File: src/rtl/posit_pkg.sv
`default_nettype none
// ============================================================================
// Module      : posit_pkg
// Description : Shared FP16 field geometry, posit limits and the state enum
//               of the posit serial transmitter.
// Revision    : 1.0 - initial release
// ============================================================================
package posit_pkg;

  localparam int c_fp16_w   = 16;
  localparam int c_exp_w    = 5;
  localparam int c_frac_w   = 10;
  localparam int c_exp_bias = 15;
  localparam int c_exp_max  = 31;
  localparam int c_max_prec = 8;
  localparam int c_prec_w   = 4;

  typedef enum logic [0:0] {
    ST_IDLE  = 1'b0,
    ST_SHIFT = 1'b1
  } tx_state_t;

endpackage
`default_nettype wire

File: src/rtl/posit_stream_tx_if.sv
`default_nettype none
// ============================================================================
// Module      : posit_stream_tx_if
// Description : FP16 input handshake plus serial posit output stream.
// Revision    : 1.0 - initial release
// ============================================================================
interface posit_stream_tx_if #(
  parameter int ACT_WIDTH = posit_pkg::c_fp16_w
);

  logic                 in_valid;
  logic                 in_ready;
  logic [ACT_WIDTH-1:0] in_data;
  logic                 w;
  logic                 valid;
  logic                 last;
  logic                 busy;

  modport master (
    output in_valid, in_data,
    input  in_ready, w, valid, last, busy
  );

  modport slave (
    input  in_valid, in_data,
    output in_ready, w, valid, last, busy
  );

endinterface
`default_nettype wire

File: src/rtl/posit_encoder.sv
`default_nettype none
// ============================================================================
// Module      : posit_encoder
// Description : Combinational FP16 -> n-bit sign-magnitude posit (es=0),
//               word left-aligned with the sign in the MSB.
//               Define POSIT_TX_ROUND_EN for round-to-nearest-even,
//               otherwise the magnitude truncates toward zero.
// Revision    : 1.0 - initial release
// ============================================================================
module posit_encoder
  import posit_pkg::*;
#(
  parameter int ACT_WIDTH = c_fp16_w,
  parameter int MAX_PREC  = c_max_prec
) (
  input  logic [ACT_WIDTH-1:0] fp_in,
  input  logic [c_prec_w-1:0]  prec,
  output logic [MAX_PREC-1:0]  word
);

  localparam int c_mag_w = MAX_PREC - 1;
  localparam int c_str_w = 32;

  logic               w_sign;
  logic [c_exp_w-1:0] w_exp;
  logic [c_frac_w-1:0] w_frac;
  logic [c_str_w-1:0] w_str;
  logic [c_mag_w-1:0] w_mask;
  logic [c_mag_w-1:0] w_ulp;
  logic [c_mag_w-1:0] w_trunc;
  logic [c_mag_w-1:0] w_mag;
  logic               w_guard;
  logic               w_sticky;
  int                 w_e;
  int                 w_m;

  assign w_sign = fp_in[ACT_WIDTH-1];
  assign w_exp  = fp_in[c_frac_w +: c_exp_w];
  assign w_frac = fp_in[c_frac_w-1:0];

  always_comb begin
    w_m = int'(prec) - 1;
    w_e = int'(w_exp) - c_exp_bias;
    // Regime run plus terminator, then the fraction, as one MSB-first bit string.
    if (w_e >= 0) begin
      w_str = ~({c_str_w{1'b1}} >> (w_e + 1))
            | ({w_frac, {(c_str_w-c_frac_w){1'b0}}} >> (w_e + 2));
    end else begin
      w_str = ({1'b1, {(c_str_w-1){1'b0}}} >> (-w_e))
            | ({w_frac, {(c_str_w-c_frac_w){1'b0}}} >> (1 - w_e));
    end
    w_mask   = ~({c_mag_w{1'b1}} >> w_m);
    w_ulp    = {{(c_mag_w-1){1'b0}}, 1'b1} << (c_mag_w - w_m);
    w_trunc  = w_str[c_str_w-1 -: c_mag_w] & w_mask;
    w_guard  = |(w_str & ({1'b1, {(c_str_w-1){1'b0}}} >> w_m));
    w_sticky = |(w_str << (w_m + 1));
    w_mag    = w_trunc;
`ifdef POSIT_TX_ROUND_EN
    // An all-ones magnitude is maxpos and must not wrap.
    if (w_guard && (w_sticky || (|(w_trunc & w_ulp))) && (w_trunc != w_mask)) begin
      w_mag = w_trunc + w_ulp;
    end
`endif
    if (w_mag == '0) begin
      w_mag = w_ulp;
    end
    if (w_exp == '0) begin
      word = '0;
    end else if (w_exp == c_exp_w'(c_exp_max)) begin
      word = {1'b1, {c_mag_w{1'b0}}};
    end else begin
      word = {w_sign, w_mag};
    end
  end

  // Without rounding the guard/sticky bits are intentionally unused.
  logic w_unused;
  assign w_unused = w_guard ^ w_sticky;

endmodule
`default_nettype wire

File: src/rtl/posit_stream_tx.sv
`default_nettype none
// ============================================================================
// Module      : posit_stream_tx
// Description : Accepts FP16 words and shifts out n-bit posits MSB first.
//               Rounding mode selected by POSIT_TX_ROUND_EN in posit_encoder.
// Revision    : 1.0 - initial release
// ============================================================================
module posit_stream_tx
  import posit_pkg::*;
#(
  parameter int ACT_WIDTH = c_fp16_w,
  parameter int MAX_PREC  = c_max_prec
) (
  input  logic                clk,
  input  logic                rst,
  input  logic                set,
  input  logic [c_prec_w-1:0] precision,
  posit_stream_tx_if.slave    bus
);

  tx_state_t             r_state;
  logic [c_prec_w-1:0]   r_prec;
  logic [c_prec_w-1:0]   r_cnt;
  logic [MAX_PREC-1:0]   r_sreg;
  logic                  r_last;
  logic [MAX_PREC-1:0]   w_word;
  logic                  w_accept;

  posit_encoder #(
    .ACT_WIDTH (ACT_WIDTH),
    .MAX_PREC  (MAX_PREC)
  ) u_enc (
    .fp_in (bus.in_data),
    .prec  (r_prec),
    .word  (w_word)
  );

  assign bus.in_ready = (r_state == ST_IDLE) | ((r_state == ST_SHIFT) & r_last);
  assign w_accept     = bus.in_valid & bus.in_ready;
  assign bus.w        = r_sreg[MAX_PREC-1];
  assign bus.valid    = (r_state == ST_SHIFT);
  assign bus.busy     = (r_state == ST_SHIFT);
  assign bus.last     = r_last;

  always_ff @(posedge clk or negedge rst) begin
    if (!rst) begin
      r_state <= ST_IDLE;
      r_prec  <= c_prec_w'(MAX_PREC);
      r_cnt   <= '0;
      r_sreg  <= '0;
      r_last  <= 1'b0;
    end else begin
      case (r_state)
        ST_IDLE: begin
          if (set) begin
            r_prec <= precision;
          end
          if (w_accept) begin
            r_state <= ST_SHIFT;
            r_sreg  <= w_word;
            r_cnt   <= '0;
            r_last  <= 1'b0;
          end
        end
        ST_SHIFT: begin
          if (r_last) begin
            if (w_accept) begin
              r_sreg <= w_word;
              r_cnt  <= '0;
              r_last <= 1'b0;
            end else begin
              r_state <= ST_IDLE;
              r_sreg  <= '0;
              r_last  <= 1'b0;
            end
          end else begin
            r_sreg <= r_sreg << 1;
            r_cnt  <= r_cnt + 1'b1;
            // Next bit shown is bit n-1 when the advanced count reaches n-1.
            r_last <= ((r_cnt + c_prec_w'(2)) == r_prec);
          end
        end
        default: r_state <= ST_IDLE;
      endcase
    end
  end

endmodule
`default_nettype wire

File: src/flat_wrapper.sv
// flat-port wrapper written by rule: the top's interface ports become plain ports
module posit_stream_tx_flat import posit_pkg::*;
#(
  parameter int ACT_WIDTH = c_fp16_w,
  parameter int MAX_PREC  = c_max_prec
)
  (clk, rst, set, precision, bus_in_valid, bus_in_data, bus_in_ready, bus_w, bus_valid, bus_last, bus_busy);
  posit_stream_tx_if #(.ACT_WIDTH(ACT_WIDTH)) bus_i ();
  input  logic clk;
  input  logic rst;
  input  logic set;
  input  logic [c_prec_w-1:0] precision;
  input wire logic [$bits(bus_i.in_valid)-1:0] bus_in_valid;
  input wire logic [$bits(bus_i.in_data)-1:0] bus_in_data;
  output wire logic [$bits(bus_i.in_ready)-1:0] bus_in_ready;
  output wire logic [$bits(bus_i.w)-1:0] bus_w;
  output wire logic [$bits(bus_i.valid)-1:0] bus_valid;
  output wire logic [$bits(bus_i.last)-1:0] bus_last;
  output wire logic [$bits(bus_i.busy)-1:0] bus_busy;
  assign bus_i.in_valid = bus_in_valid;
  assign bus_i.in_data = bus_in_data;
  assign bus_in_ready = bus_i.in_ready;
  assign bus_w = bus_i.w;
  assign bus_valid = bus_i.valid;
  assign bus_last = bus_i.last;
  assign bus_busy = bus_i.busy;
  posit_stream_tx #(.ACT_WIDTH(ACT_WIDTH), .MAX_PREC(MAX_PREC)) u_core (.clk(clk), .rst(rst), .set(set), .precision(precision), .bus(bus_i));
endmodule
File: config.mk
export PLATFORM = asap7
export DESIGN_NAME = posit_stream_tx_flat
export DESIGN_NICKNAME = d
export VERILOG_FILES = /design/src/rtl/posit_pkg.sv /design/src/rtl/posit_stream_tx_if.sv /design/src/rtl/posit_encoder.sv /design/src/rtl/posit_stream_tx.sv /design/src/flat_wrapper.sv
export SDC_FILE = /design/constraint.sdc
export NUM_CORES = 1
export LEC_CHECK = 0
export BUFFER_PORTS_ARGS = -buffer_cell BUFx2_ASAP7_75t_R
export CELL_PAD_IN_SITES_DETAIL_PLACEMENT = 1
export CELL_PAD_IN_SITES_GLOBAL_PLACEMENT = 1
export CORE_AREA = 2 2 10.5 10.7
export CORNER = TC
export CTS_CLUSTER_SIZE = 40
export DETAILED_ROUTE_END_ITERATION = 7
export DIE_AREA = 0 0 12.5 12.7
export PLACE_DENSITY = 0.9
export RECOVER_POWER = 100
export SLEW_MARGIN = 20
export SYNTH_ARGS = -nofsm -noshare
export SYNTH_HDL_FRONTEND = slang
export SYNTH_HIERARCHICAL = 1
export SYNTH_MINIMUM_KEEP_SIZE = 0
export SYNTH_SLANG_ARGS = --single-unit
File: constraint.sdc
# times in ps, capacitances in fF
create_clock -name clk -period 520 [get_ports clk]
set_clock_uncertainty 10 [all_clocks]
set_input_delay 104 -clock clk [delete_from_list [all_inputs] [get_ports clk]]
set_output_delay 104 -clock clk [all_outputs]
set_load 0.5 [all_outputs]
==> results of run 1 <==
## registers in the layout (all words and copies together), names as in the netlist
| signal | flops |
|---|---|
| u_core/bus.busy | 1 |
| u_core/bus.last | 1 |
| u_core/r_prec | 4 |
| u_core/r_cnt | 4 |
| u_core/r_sreg | 8 |
## power by group through the flow
stage                     clock (mW)  sequential [mW]  combinational, mW
final                         0.0254           0.0718              0.168
after global routing          0.0267           0.0730              0.176
after CTS                     0.0256           0.0723              0.169
after detailed placement           0           0.0736              0.168
after global placement             0           0.0730              0.165
after floorplan                    0           0.0670              0.162
## worst paths after layout
| check | start | endpoint | slack [ps] |
|---|---|---|---|
| setup reg to reg | u_core/r_prec[1] | u_core/r_sreg[1] | 96 |
| min in group clk | precision[1] | u_core/r_prec[1] | 63 |
| hold reg to reg | u_core/r_sreg[0] | u_core/r_sreg[1] | 64 |
| max in group asynchronous | rst | u_core/r_prec[3] | 405 |
| hold / removal | rst | u_core/bus.busy | 50 |
| setup / recovery | bus_in_data[10] | u_core/r_sreg[4] | 94 |
## cell type report
type	count	area (um^2)	area share, %
multi-input combinational	198	21.9	62.2
sequential	18	6.82	19.3
timing repair buffer	28	2.08	5.91
tap	62	1.81	5.13
inverter	32	1.43	4.05
tie	18	0.787	2.23
clock buffer	4	0.394	1.12
## kinds of logic after synthesis
kind of cell	count (synthesis)	synth area share (%)
and+or+nand+nor	95	27.4
AOI/OAI and AO/OA	94	35.9
buffers and inverters	54	10.9
DFF	18	21.1
xor gates and xnor gates	9	4.59
other	1	0.135
## per-layer routing
| layer | wire [um] | share of wire (%) | track usage (%) | up-vias |
|---|---|---|---|---|
| M4 | 56 | 8.0 | 1.05 | 14 |
| M5 | 14 | 2.0 | 1.45 | 0 |
| M2 | 267 | 38 | 12.2 | 1435 |
| M3 | 361 | 52 | 11.3 | 117 |
| M7 | 0 | 0 | 0 | - |
| M1 | - | - | - | 1002 |
| M6 | 0 | 0 | 0 | 0 |
## synth_stat cells, types with 2 or more instances
cell / count
BUFx6f: 4
NAND3x1: 2
DFFASRHQNx1: 18
OA31x2: 2
AND4x1: 6
OR3x1: 5
BUFx3: 3
OR4x1: 9
AO221x1: 11
AOI21x1: 5
INVx1: 27
XNOR2x2: 5
AO211x2: 3
OR2x2: 3
AND2x2: 31
BUFx4f: 2
NAND2x1: 11
AO22x1: 3
INVx2: 3
AND3x1: 14
NOR2x1: 11
OA21x2: 7
AO31x2: 5
XNOR2x1: 2
AO21x1: 29
AO32x1: 10
OA211x2: 8
OAI21x1: 4
BUFx2: 13
AO21x2: 3
## through the flow
| step | hold slack [ps] | setup WS [ps] | total power [mW] | instance area, um^2 | cells |
|---|---|---|---|---|---|
| final | 50.1 | 94.2 | 0.265 | 35.3 | 360 |
| after global routing | 49.9 | 81.0 | 0.275 | 35.3 | 360 |
| after CTS | 50.6 | 96.6 | 0.267 | 35.4 | 360 |
| after global placement | 64.1 | 51.8 | 0.238 | 35.0 | 356 |
| after floorplan | 62.9 | 115 | 0.229 | 33.2 | 288 |
| after detailed placement | 65.1 | 47.1 | 0.242 | 35.0 | 356 |
==> metrics.csv, run 1 <==
metric,value,unit
"commonest non-fill, non-tap cell in the layout",AND2x2,
r2r worst-path depth,10,
Synthesis Warnings,34,
asr flop ratio synth,100,%
power density cells,7520,mW/mm^2
largest net degree at the start of global routing,21,
Int Pwr,0.156,mW
Starting Density,46.0,%
total track usage,5.40,%
crit path max fanout,20,
worst-case clock buffer depth,2,
Critical path buffers and inverters,2,
Hold Buf Count CTS,0,
DR vias/cell,7.13,
Synth Flop Type,DFFASRHQNx1,
HPWL after detailed placement,549,um
Yosys reg bits,18,
Netlist cell types,42,
# rows,31,
"Largest stage delay, worst path",47,ps
Antenna Nets Post-Route,0,
CP Capture Type,register,
antenna cells,0,
Top delay family on crit path,compound AO/OA/AOI/OAI gates,
# IOs,29,
post-synthesis sequential area ratio,21.1,%
Crit-path slowest cell,BUFx3,
maxcap violations,0,
CP most frequent cell,AO221x1,
switching part of the total,41.1,%
Die Area,159,um^2
share of layout cells above drive strength 1,35.2,%
critical path class,input pin to register,
clock tree root driver cell,BUFx2,
TNS Setup,0,ps
clk sinks,18,
ranking of synthesized cells by area,"DFFASRHQNx1, AND2x2, AO21x1",
utilization after layout,50.0,%
H-tree level count,1,
Die Ht,12.7,um
Reg power frac,27.1,%
maximum clock frequency,2350,MHz
# resized after CTS,0,
initial drt markers,138,
most frequent cells in the layout,"AND2x2, INVx1, AO21x1",
mean post-synth cell area,0.120,um^2
CTS tree,built,
Leak Pwr,24.3,nW
CP Launch Type,input pin,
Worst-Skew Late Latency,47,ps
die width,12.5,um
largest area contributor in the netlist,DFFASRHQNx1,
Final Net Count,323,
status,"finished, final reports clean",
WP depth,11,
Yosys top cell area share,21.1,%
"Hold Vio Cnt, Final",0,
# DRC,0,
Final Setup Violations,0,
"Req. time, crit path",550,ps
fin crit period,426,ps
Worst slew margin,63.2,%
Psw,0.109,mW
worst path cell trace,BUFx2 > BUFx3 > NOR2x1 > AO211x2 > AO221x1 > AO21x2 > OA211x2 > AO32x1 > AND2x2 > AO21x1 > AO221x1,
vias,2568,
first-pass GRT wire length,1160,um
routability cong.,0.531,
Pre-antenna DRT Iters,4,
Avg WL per Cell,1.94,um
"Reg clk slew, reported paths",34,ps
Final period util,81.9,%
Clk pwr share,9.6,%
core area,70.5,um^2
Syn Std Cell Area,32.4,um^2
Fill cells,526,
vias in the first global route,2431,
VDD IR-drop max,0.00149,V
Num CTS Buffers,3,
total grt overflow,0,
Routed WL,699,um
synthesized instance count,271,
Worst EP arrival,456,ps
Layout area overhead,8.82,%
number of port buffers,25,
worst hold-check path type,input pin to asynchronous set/reset pin,
RSZ-0062 raised after global routing,no,
"Slew Viols, Final",0,
setup bufs post-CTS,0,
Combinational Power Share,63.4,%
Slew @ Worst Pin,118,ps
(Power assumes the default switching activity.)
==> inputs of run 2 (changes only) <==
clock period = 450 ps   (was 520 ps; I/O delays follow)
==> run 2 against run 1 <==
  * Combinational power rose by 19%
  * Sequential cell count did not move
  * Count of clock-buffer cells in the layout did not move
  * Setup slack got worse by 45 ps
  * Critical path depth fell by 1
  * Critical path type unchanged
  * Largest cell class unchanged
==> metrics.csv, run 2 (synthesis results as in run 1) <==
metric,value,unit
antenna cells,0,
worst-case clock buffer depth,2,
"Req. time, crit path",481,ps
multi-input gate area in the final layout,21.9,um^2
Die Area,159,um^2
initial drt markers,119,
"Reg clk slew, reported paths",33,ps
switching part of the total,40.9,%
clk sinks,18,
max reg flops,8,
# DRC,0,
CP Launch Type,input pin,
# resized after CTS,0,
Num CTS Buffers,3,
first-pass GRT wire length,1190,um
critical path class,input pin to register,
Final Setup Violations,0,
Die Ht,12.7,um
"commonest non-fill, non-tap cell in the layout",AND2x2,
total grt overflow,0,
Starting Density,46.0,%
maximum clock frequency,2500,MHz
M4 WL,51,um
CTS tree,built,
vias,2611,
Combinational Power Share,64.1,%
Final period util,89.0,%
RSZ-0062 raised after global routing,no,
most frequent cells in the layout,"AND2x2, INVx1, AO21x1",
H-tree level count,1,
largest net degree at the start of global routing,19,
number of port buffers,25,
power density cells,8680,mW/mm^2
Clk pwr share,9.4,%
CP Capture Type,register,
Worst slew margin,62.5,%
Antenna Nets Post-Route,0,
core area,70.5,um^2
status,"finished, final reports clean",
HPWL after detailed placement,588,um
vias in the first global route,2480,
DR vias/cell,7.11,
Routed WL,725,um
Final Net Count,330,
register with the most flip-flops,u_core/r_sreg,
biggest regs,"u_core/r_sreg: 8 flops, u_core/r_cnt: 4 flops, u_core/r_prec: 4 flops",
# rows,31,
total track usage,5.58,%
die width,12.5,um
"Slew Viols, Final",0,
maxcap violations,0,
Pre-antenna DRT Iters,5,
"Hold Vio Cnt, Final",0,
Int Pwr,0.184,mW
utilization after layout,51.0,%
routability cong.,0.519,
Slew @ Worst Pin,120,ps
setup bufs post-CTS,0,
clock tree root driver cell,BUFx2,
Worst EP arrival,432,ps
Reg power frac,26.5,%
share of layout cells above drive strength 1,36.7,%
Avg WL per Cell,1.98,um
Psw,0.128,mW
TNS Setup,0,ps
VDD IR-drop max,0.00203,V
R2R Setup Slk,54,ps
M3 WL,387,um
Hold Buf Count CTS,0,
Worst-Skew Late Latency,46,ps
Leak Pwr,25.2,nW
crit path max fanout,16,
Reg area,6.82,um^2
fin crit period,401,ps
Layout area overhead,10.9,%
worst hold-check path type,input pin to asynchronous set/reset pin,
WL M2,261,um
Max Used Layer,M5,
Fill cells,533,
# IOs,29,
run 2: changes by cell type in the layout (fill, tap and decap cells not counted):
cell / previous run / this run
BUFx6f: 0 / 1
BUFx3: 3 / 9
run 2: worst max-delay path, cell delays in order:
cell and delay, ps:
BUFx2 36, INVx1 48, NAND2x1 40, AO32x1 40, AO31x2 25, AOI221x1 31
AO32x1 45, AND2x2 22, AO21x1 22, AO221x1 28
run 2: final cells by class:
type                       instances  area share (%)
multi-input combinational        198            61.1
sequential                        18            19.0
timing repair buffer              35            7.67
tap                               62            5.03
inverter                          32            3.98
tie                               18            2.19
clock buffer                       4            1.10
run 2: final timing paths:
| path | cells after the start | endpoint | from |
|---|---|---|---|
| setup / recovery | 10 | u_core/r_sreg[5] | bus_in_data[14] |
| hold / removal | 1 | u_core/bus.busy | rst |
| setup reg to reg | 10 | u_core/r_sreg[2] | u_core/r_prec[0] |
| hold reg to reg | 2 | u_core/r_sreg[1] | u_core/r_sreg[0] |
| max in group asynchronous | 1 | u_core/r_prec[3] | rst |
| min in group clk | 2 | u_core/r_prec[1] | precision[1] |
run 2: routing by layer:
metal / vias up / track usage (%)
M7: - / 0
M6: 0 / 0
M5: 0 / 1.75
M4: 17 / 1.10
M3: 145 / 12.0
M2: 1432 / 11.9
M1: 1017 / -
run 2: power groups by stage:
| stage | logic, mW | registers, mW | clock network, mW |
|---|---|---|---|
| finish | 0.200 | 0.0827 | 0.0294 |
| global route | 0.209 | 0.0842 | 0.0306 |
| CTS | 0.200 | 0.0832 | 0.0293 |
| detailed placement | 0.199 | 0.0846 | 0 |
| global placement | 0.196 | 0.0843 | 0 |
| floorplan | 0.187 | 0.0775 | 0 |
run 2: stage by stage:
stage | power (mW) | cells | hold WS (ps) | setup slack [ps] | cell area (um^2)
after floorplan | 0.264 | 288 | 53.3 | 59.4 | 33.2
after global placement | 0.280 | 363 | 63.9 | 2.26 | 35.7
after detailed placement | 0.284 | 363 | 64.7 | 4.58 | 35.7
after CTS | 0.313 | 367 | 36.9 | 53.8 | 36.1
after global routing | 0.323 | 367 | 36.2 | 39.2 | 35.9
final | 0.312 | 367 | 36.7 | 49.4 | 35.9
==> inputs of run 3 (changes only) <==
CELL_PAD_IN_SITES_DETAIL_PLACEMENT = 0   (was 1)
CORE_AREA = 2 2 11.2 11.4   (was 2 2 10.5 10.7)
DIE_AREA = 0 0 13.2 13.4   (was 0 0 12.5 12.7)
PLACE_DENSITY = 0.8   (was 0.9)
SKIP_CTS_REPAIR_TIMING = 1   (was unset)
==> run 3 against run 2 <==
  * Utilization fell by 8.1 points
  * Non-clock buffer count did not move
  * Die area rose by 11%
  * Critical path depth rose by 1
  * Clock power fell by 28%
  * Routed wire length fell by 7.4%
  * Power fell by 3.5%
  * Sequential share of layout area barely moved
  * Final area barely moved
  * Cell count rose by 1.4%
  * Setup slack got worse by 3.0 ps
  * Fmax fell by 0.74%
  * Largest cell class unchanged
==> metrics.csv, run 3 (synthesis results as in run 1) <==
metric,value,unit
VDD IR-drop max,0.00224,V
# IOs,29,
Worst slew margin,62.5,%
maxcap violations,0,
"commonest non-fill, non-tap cell in the layout",AND2x2,
total track usage,4.48,%
"Slew Viols, Final",0,
Leak Pwr,24.9,nW
Die Area,177,um^2
worst path cell trace,BUFx2 > BUFx2 > NOR2x1 > AO211x2 > AO221x1 > AO21x2 > OA211x2 > AO32x1 > AND2x2 > AO21x1 > AO221x1,
first-pass GRT wire length,1100,um
worst-case clock buffer depth,2,
# DRC,0,
Worst EP arrival,434,ps
Final Setup Violations,0,
initial drt markers,81,
core area,83.8,um^2
routability cong.,0.517,
total power,0.301,mW
Worst-Skew Late Latency,45,ps
share of layout cells above drive strength 1,36.5,%
HPWL after detailed placement,520,um
Slew @ Worst Pin,120,ps
die width,13.2,um
CP Launch Type,input pin,
antenna cells,0,
Pre-antenna DRT Iters,4,
critical path class,input pin to register,
status,"finished, final reports clean",
maximum clock frequency,2480,MHz
most frequent cells in the layout,"AND2x2, INVx1, BUFx2, AO21x1",
Starting Density,38.7,%
crit path max fanout,16,
Crit-path slowest cell,BUFx2,
pre-CTS setup slack,12.9,ps
utilization after layout,42.9,%
register with the most flip-flops,u_core/r_sreg,
"Req. time, crit path",480,ps
RSZ-0062 raised after global routing,no,
largest net degree at the start of global routing,22,
power density cells,8380,mW/mm^2
max reg flops,8,
"Largest stage delay, worst path",52,ps
Avg WL per Cell,1.80,um
"Reg clk slew, reported paths",31,ps
clock tree root driver cell,BUFx2,
clk sinks,18,
# rows,34,
biggest regs,"u_core/r_sreg: 8 flops, u_core/r_cnt: 4 flops, u_core/r_prec: 4 flops",
H-tree level count,1,
CP Capture Type,register,
worst setup margin,46.4,ps
vias in the first global route,2345,
"Hold Vio Cnt, Final",0,
Critical path buffers and inverters,2,
vias,2599,
Num CTS Buffers,3,
worst hold-check path type,input pin to asynchronous set/reset pin,
Top delay family on crit path,compound AO/OA/AOI/OAI gates,
number of port buffers,25,
DR vias/cell,6.99,
Die Ht,13.4,um
TNS Setup,0,ps
Final Net Count,330,
R2R Setup Slk,54,ps
Layout area overhead,10.8,%
CTS tree,built,
Routed WL,671,um
total grt overflow,0,
Final period util,89.7,%
Antenna Nets Post-Route,0,
fin crit period,404,ps
-- run 3: worst paths after layout --
path                                  start                to  cells past startpoint
min in group clk               precision[1]  u_core/r_prec[1]                      2
hold reg to reg            u_core/r_sreg[0]  u_core/r_sreg[1]                      2
setup / recovery            bus_in_data[10]  u_core/r_sreg[1]                     11
setup reg to reg           u_core/r_prec[0]  u_core/r_sreg[1]                     10
hold / removal                          rst   u_core/r_cnt[1]                      1
max in group asynchronous               rst  u_core/r_prec[3]                      1
-- run 3: worst register-to-register path, stage delays in order (launching register included) --
cell	delay (ps)
DFFASRHQNx1	68
INVx1	40
NOR3x1	27
OR2x2	35
AO21x1	25
OA211x2	39
AOI221x1	38
AO32x1	35
AND2x2	22
AO21x1	16
AO221x1	25
-- run 3: power breakdown --
group,switching (mW),internal [mW],total (mW)
clock network,0.0142,0.00698,0.0212
logic,0.0908,0.106,0.197
registers,0.0190,0.0637,0.0827
-- run 3: layer usage --
layer	GRT usage (%)	wire, um	part of all wire [%]
M2	10.4	261	39
M3	9.22	344	51
M4	0.816	50	7.5
M5	1.12	14	2.1
M6	0	0	0
M7	0	0	0
-- run 3: layout make-up --
| cell class | instances | area, um^2 |
|---|---|---|
| well taps | 68 | 1.98 |
| multi-input cells | 198 | 21.9 |
| repair buffers | 35 | 2.74 |
| clock buffers | 3 | 0.219 |
| flip-flops and latches | 18 | 6.82 |
| fillers | 457 | 47.9 |
| inverters | 32 | 1.43 |
| tie cells | 18 | 0.787 |
-- run 3: through the flow --
stage	cells	instance area, um^2	hold slack, ps
floorplan	288	33.2	53.3
global placement	369	35.9	64.0
detailed placement	369	35.9	65.2
CTS	372	36.1	39.9
global route	372	35.9	38.2
finish	372	35.9	38.3
